<file path="config.mk">
export PLATFORM = asap7
export DESIGN_NAME = qs_partition
export DESIGN_NICKNAME = d
export VERILOG_FILES = /design/src/rtl/qs_partition.sv
export SDC_FILE = /design/constraint.sdc
export NUM_CORES = 2
export LEC_CHECK = 0
export BUFFER_PORTS_ARGS = -buffer_cell BUFx2_ASAP7_75t_R
export CAP_MARGIN = 20
export CORE_MARGIN = 1
export CORE_UTILIZATION = 65
export CORNER = BC
export DETAILED_ROUTE_END_ITERATION = 12
export PLACE_DENSITY_LB_ADDON = 0.25
export SYNTH_ARGS = -nofsm -noshare
export SYNTH_HDL_FRONTEND = slang
export SYNTH_SLANG_ARGS = --single-unit
export TNS_END_PERCENT = 20
</file>
<file path="constraint.sdc">
# times in ps, capacitances in fF
create_clock -name clk -period 530 [get_ports clk]
set_clock_uncertainty 20 [all_clocks]
set_input_delay 53 -clock clk [delete_from_list [all_inputs] [get_ports clk]]
set_output_delay 53 -clock clk [all_outputs]
set_load 10 [all_outputs]
</file>
<file path="src/rtl/qs_partition.sv">
`default_nettype none
// ============================================================================
//  Module   : qs_partition
//  Purpose  : Sequential Lomuto quicksort partition engine over a local array
//             of sign-magnitude floats. One pass partitions [lo,hi] around
//             pivot = element[hi], one element per cycle.
//  Options  : QS_SWAP_CNT_EN adds a swap_cnt output counting real swaps.
//  Revision : 1.0  initial release
// ============================================================================
module qs_partition #(
    parameter int N     = 23,
    parameter int M     = 8,
    parameter int L     = N + M + 1,
    parameter int DEPTH = 16,
    parameter int AW    = 4
) (
    input  logic          clk,
    input  logic          rst,
    input  logic          wr_en,
    input  logic [AW-1:0] wr_addr,
    input  logic [L-1:0]  wr_data,
    input  logic [AW-1:0] rd_addr,
    output logic [L-1:0]  rd_data,
    input  logic          start,
    input  logic [AW-1:0] lo,
    input  logic [AW-1:0] hi,
    output logic          busy,
    output logic          done,
    output logic [AW-1:0] pivot_idx,
`ifdef QS_SWAP_CNT_EN
    output logic [AW:0]   swap_cnt,
`endif
    output logic          err
);

    // Array index width; all in-range indices fit in this many bits.
    localparam int          c_iw    = (DEPTH > 1) ? $clog2(DEPTH) : 1;
    localparam logic [AW:0] c_depth = (AW + 1)'(DEPTH);

    localparam logic [1:0] c_idle  = 2'd0;
    localparam logic [1:0] c_scan  = 2'd1;
    localparam logic [1:0] c_place = 2'd2;
    localparam logic [1:0] c_done  = 2'd3;

    logic [L-1:0]  r_mem [DEPTH];
    logic [1:0]    r_state;
    logic [1:0]    w_next;
    logic [AW-1:0] r_i;
    logic [AW-1:0] r_j;
    logic [AW-1:0] r_hi;
    logic [AW-1:0] r_pidx;
    logic [L-1:0]  r_pivot;
    logic [L-1:0]  r_rd;
    logic          r_err;

    logic          w_hi_bad;
    logic          w_degen;
    logic          w_accept;
    logic          w_last;
    logic [L-1:0]  w_a;
    logic          w_gt;

    // Sign-magnitude ordering: positive beats negative; otherwise compare the
    // raw magnitude field, so a larger negative magnitude also counts greater.
    function automatic logic f_greater(input logic [L-1:0] a, input logic [L-1:0] b);
        if (a[L-1] != b[L-1]) return ~a[L-1];
        return a[L-2:0] > b[L-2:0];
    endfunction

    assign w_hi_bad = ({1'b0, hi} >= c_depth);
    assign w_degen  = (lo >= hi);
    assign w_accept = (r_state == c_idle) && start && !w_hi_bad;
    assign w_last   = (r_j == r_hi - 1'b1);
    assign w_a      = r_mem[r_j[c_iw-1:0]];
    assign w_gt     = f_greater(w_a, r_pivot);

    assign busy      = (r_state == c_scan) || (r_state == c_place);
    assign done      = (r_state == c_done);
    assign pivot_idx = r_pidx;
    assign rd_data   = r_rd;
    assign err       = r_err;

    // State register.
    always_ff @(posedge clk) begin
        if (rst) r_state <= c_idle;
        else     r_state <= w_next;
    end

    // Next-state decode.
    always_comb begin
        w_next = r_state;
        case (r_state)
            c_idle:  if (w_accept) w_next = w_degen ? c_done : c_scan;
            c_scan:  if (w_last)   w_next = c_place;
            c_place: w_next = c_done;
            default: w_next = c_idle;
        endcase
    end

    // Array, pass indices, read port and error pulse.
    always_ff @(posedge clk) begin
        if (rst) begin
            for (int k = 0; k < DEPTH; k++) r_mem[k] <= '0;
            r_i     <= '0;
            r_j     <= '0;
            r_hi    <= '0;
            r_pidx  <= '0;
            r_pivot <= '0;
            r_rd    <= '0;
            r_err   <= 1'b0;
        end else begin
            r_err <= (r_state == c_idle) && start && w_hi_bad;
            r_rd  <= ({1'b0, rd_addr} < c_depth) ? r_mem[rd_addr[c_iw-1:0]] : '0;
            case (r_state)
                c_idle: begin
                    if (wr_en && ({1'b0, wr_addr} < c_depth))
                        r_mem[wr_addr[c_iw-1:0]] <= wr_data;
                    if (w_accept) begin
                        if (w_degen) begin
                            r_pidx <= lo;
                        end else begin
                            r_hi    <= hi;
                            r_pivot <= r_mem[hi[c_iw-1:0]];
                            r_i     <= lo;
                            r_j     <= lo;
                        end
                    end
                end
                c_scan: begin
                    // When i == j both writes carry the same value.
                    if (!w_gt) begin
                        r_mem[r_i[c_iw-1:0]] <= w_a;
                        r_mem[r_j[c_iw-1:0]] <= r_mem[r_i[c_iw-1:0]];
                        r_i <= r_i + 1'b1;
                    end
                    r_j <= r_j + 1'b1;
                end
                c_place: begin
                    r_mem[r_i[c_iw-1:0]]  <= r_mem[r_hi[c_iw-1:0]];
                    r_mem[r_hi[c_iw-1:0]] <= r_mem[r_i[c_iw-1:0]];
                    r_pidx <= r_i;
                end
                default: ;
            endcase
        end
    end

`ifdef QS_SWAP_CNT_EN
    logic [AW:0] r_swap_cnt;

    // Counts swaps that actually move data; cleared by each accepted start.
    always_ff @(posedge clk) begin
        if (rst || w_accept)
            r_swap_cnt <= '0;
        else if ((r_state == c_scan) && !w_gt && (r_i != r_j))
            r_swap_cnt <= r_swap_cnt + 1'b1;
        else if ((r_state == c_place) && (r_i != r_hi))
            r_swap_cnt <= r_swap_cnt + 1'b1;
    end

    assign swap_cnt = r_swap_cnt;
`endif

endmodule
`default_nettype wire
</file>
==> insert_results.sql <==
INSERT INTO impl_metrics (metric_group, metric, value, unit) VALUES
('detailed_routing', 'initial_drt_markers', '3668', ''),
('sta', 'maxClockFrequency', '1790', 'MHz'),
('cells_and_area', 'multi_input_comb_area', '658', 'sq um'),
('clock_tree', 'clk_transition_reported_paths', '18', 'ps'),
('setup_path', 'crit_cells', '17', ''),
('setup_path', 'worst-setup-path-type', 'reg2reg', ''),
('die', 'horizontal_extent_of_the_die', '40.1', 'um'),
('grt', 'groute.usage.overall', '27.9', '%'),
('yosys', 'ys_top_cells_by_area', 'DFFHQNx1 19%, OA211x2 14%, NAND2x1 10%', ''),
('sta', 'min_period', '557', 'ps'),
('setup_path', 'cp_num_buf_inv', '6', ''),
('cells_and_area', 'num_antenna_cells', '0', ''),
('setup_path', 'critical_path.max_stage_delay', '65', 'ps'),
('detailed_routing', 'wire_per_inst', '4.67', 'um'),
('setup_path', 'critical-path-top-delay-family', 'compound AO/OA/AOI/OAI gates', ''),
('sta', 'whs', '6.33', 'ps'),
('clock_tree', 'clock_tree_from_tritoncts', 'built', ''),
('detailed_routing', 'detail-route-antenna-nets', '0', ''),
('detailed_routing', 'viasPerCell', '11.2', ''),
('clock_tree', 'clockBufferDepth', '3', ''),
('detailed_routing', 'total_number_of_vias', '95600', ''),
('yosys', 'postSynthRegisterBits', '606', ''),
('setup_path', 'worstPathRequired', '573', 'ps'),
('power_and_ir_drop', 'p_leak', '719', 'nW'),
('die', 'die_h', '40.1', 'um'),
('yosys', 'synth.largest_area_cell', 'DFFHQNx1', ''),
('clock_tree', 'insertion_delay', '85', 'ps'),
('setup_path', 'worst_path_max_delay_cell', 'DFFHQNx3', ''),
('sta', 'timing.max_slew.rel_slack', '-16.4', '%'),
('sta', 'report.final.setup_viol', '512', ''),
('setup_path', 'maximum_net_fanout_on_the_critical_path', '29', ''),
('cells_and_area', 'final_layout_size_suffix_gt1_share', '34.7', '%'),
('yosys', 'synth.most_common_cell', 'NAND2x1', ''),
('placed_design', 'place.detailed.instances', '8428', ''),
('die', 'core', '1440', 'sq um'),
('run_status', 'failed_checks', 'slew limit, setup timing', ''),
('placed_design', 'dp.final_hpwl', '26300', 'um'),
('die', 'floorplan.initialDensity', '65.6', '%'),
('yosys', 'yosys_warnings', '1', ''),
('run_status', 'run_status', 'complete, but fails checks', ''),
('run', 'max_cap_viol_count', '0', ''),
('yosys', 'synth.net_count', '8675', ''),
('cells_and_area', 'layout-area-overhead-vs-synth', '1.12', '%'),
('yosys', 'seq_area_frac_synth', '18.8', '%'),
('sta', 'timing.final.hold_violations', '0', ''),
('grt', 'wire_length_of_the_first_global_routing_pass', '53000', 'um'),
('grt', 'grt_remaining_overflow', '0', ''),
('sta', 'final_min_period_over_clock_period', '105', '%'),
('yosys', 'synth_top_cell_area_share', '18.8', '%'),
('setup_path', 'worst-endpoint-arrival', '601', 'ps'),
('sta', 'final-max-slew-violation-count', '130', ''),
('grt', 'grt_pass1_vias', '77500', ''),
('power_and_ir_drop', 'switching_power_total', '3.64', 'mW'),
('die', 'design.die.area', '1610', 'sq um'),
('setup_path', 'worstSetupEndpointType', 'flip-flop', ''),
('hold_path', 'min_path_cells', '5', ''),
('setup_path', 'crit_path_start_kind', 'flip-flop', ''),
('hold_path', 'hp-class', 'in2reg', ''),
('cells_and_area', 'final_nets', '8212', ''),
('die', 'num_io_pins', '91', ''),
('yosys', 'synth_top_cells_by_count', '1110 x NAND2x1, 1102 x OA211x2, 1065 x OR3x1', ''),
('placed_design', 'place.gp.congestion', '0.730', ''),
('yosys', 'post_synth_instance_area', '942', 'sq um'),
('clock_tree', 'htree_levels', '2', ''),
('cells_and_area', 'final-instance-count-excl-fill', '8538', ''),
('hold_path', 'hold_path_startpoint', 'wr_data[27]', ''),
('yosys', 'async_flop_share', '0', '%'),
('sta', 'final_critical_path_setup_slack', '-27.4', 'ps'),
('clock_tree', 'clkSinkCount', '606', ''),
('clock_tree', 'cts_buffers', '36', ''),
('yosys', 'number_of_library_cell_types_mapped_by_synthesis', '43', '');
## power by group through the flow
stage               clock network [mW]  logic (mW)  registers (mW)
finish                            1.48        4.57            2.31
global route                      1.49        4.58            2.30
CTS                               1.45        4.36            2.29
floorplan                            0        3.73            2.23
detailed placement                   0        4.32            2.35
global placement                     0        4.29            2.35
## registers in the layout, summed over array words and instances, names as in the netlist, named ones only
name       flops
r_hi           4
pivot_idx      4
r_state        2
r_j            4
r_pivot       32
r_mem        512
r_i            4
rd_data       32
## what timing repair did
item                                   4_1_cts  5_1_grt
setup buffers                                6       12
resized for setup                           14       62
pin swaps                                    3       23
setup endpoints to repair                  390      512
gates cloned                                 2        2
hold buffers                                20        0
endpoints found under the hold margin       78        0
## worst register-to-register path, stage delays in order, from the launching register on
cell and delay [ps]:
DFFHQNx3 65, INVx4 31, BUFx6f 28, BUFx3 45
AO21x1 21, AO22x1 27, AO32x1 27, INVx1 6
AND5x1 28, AND3x1 28, AND5x1 31, AO22x2 23
AOI21x1 23, BUFx10 28, AO21x1 25, BUFx6f 20
AO22x1 51, AOI22x1 11
## cell families after synthesis
| group | Yosys count | share of synthesized area (%) |
|---|---|---|
| XOR/XNOR | 9 | 0.153 |
| buffers and inverters | 1659 | 11.4 |
| adder cells (fa/ha/maj) | 10 | 0.139 |
| other | 1 | 0.00464 |
| AND/OR/NAND/NOR | 2964 | 27.8 |
| AO/OA/AOI/OAI | 3374 | 41.7 |
| flip-flops | 606 | 18.8 |
## final timing paths
check	to	slack (ps)
max	r_mem[3][13]$_DFFE_PP_	-27
min	r_mem[7][27]$_DFFE_PP_	6
max reg2reg	r_mem[3][13]$_DFFE_PP_	-27
min reg2reg	pivot_idx[3]$_SDFFE_PP0P_	22
## layout make-up
| type | instances | area share (%) |
|---|---|---|
| clock buffers | 53 | 1.47 |
| well taps | 351 | 1.07 |
| repair buffers | 625 | 7.12 |
| inverters | 533 | 2.47 |
| flip-flops and latches | 606 | 18.6 |
| multi-input cells | 6357 | 69.1 |
| clock inverters | 12 | 0.179 |
| tie cells | 1 | 0.00459 |
## cell usage in the layout (no fill, tap or decap), drive strengths merged, types with 2 or more instances in the layout
cell     synthesis  layout
AOI22          456     456
AND4            21      21
OR3           1065    1065
DFFHQN         606     606
AOI221           4       4
AO32            11      11
OA21           501     501
AND3           283     283
NOR3             6       6
BUF           1126     678
OA22            97      97
OAI21          146     146
MAJ             10      10
AO221           29      29
AOI211          40      40
AO211           36      36
AOI21          109     109
CKINVDC          0       2
OR2             18      18
AND2           321     321
OR4             21      21
OA33             5       5
AO21           686     686
NOR2            75      75
AO22           146     146
OAI22            2       2
OA211         1102    1102
AND5            20      20
XNOR2            8       8
NAND2         1110    1110
INV            533     543
OR5             13      13
NAND3           11      11
AO33             3       3
## per-layer routing
metal | GRT usage (%) | wire length, um
M4 | 19.5 | 9810
M2 | 52.9 | 9050
M5 | 13.6 | 3500
M3 | 50.5 | 16700
M7 | 1.15 | 215
M6 | 2.07 | 652
## per-stage QoR
step                      setup WS (ps)  setup TNS, ps  util (%)  power, mW  instance area (sq um)
final                             -27.4          -8124      66.3       8.36                    953
after global routing              -19.1          -4781      66.3       8.38                    953
after CTS                        -0.286         -0.912      66.0       8.09                    948
after detailed placement          -7.03          -71.8      64.7       6.67                    930
after global placement            -7.54          -75.0      64.7       6.63                    930
after floorplan                    59.8              0         -       5.96                    942
No activity file was read; power rests on OpenSTA's default activity.
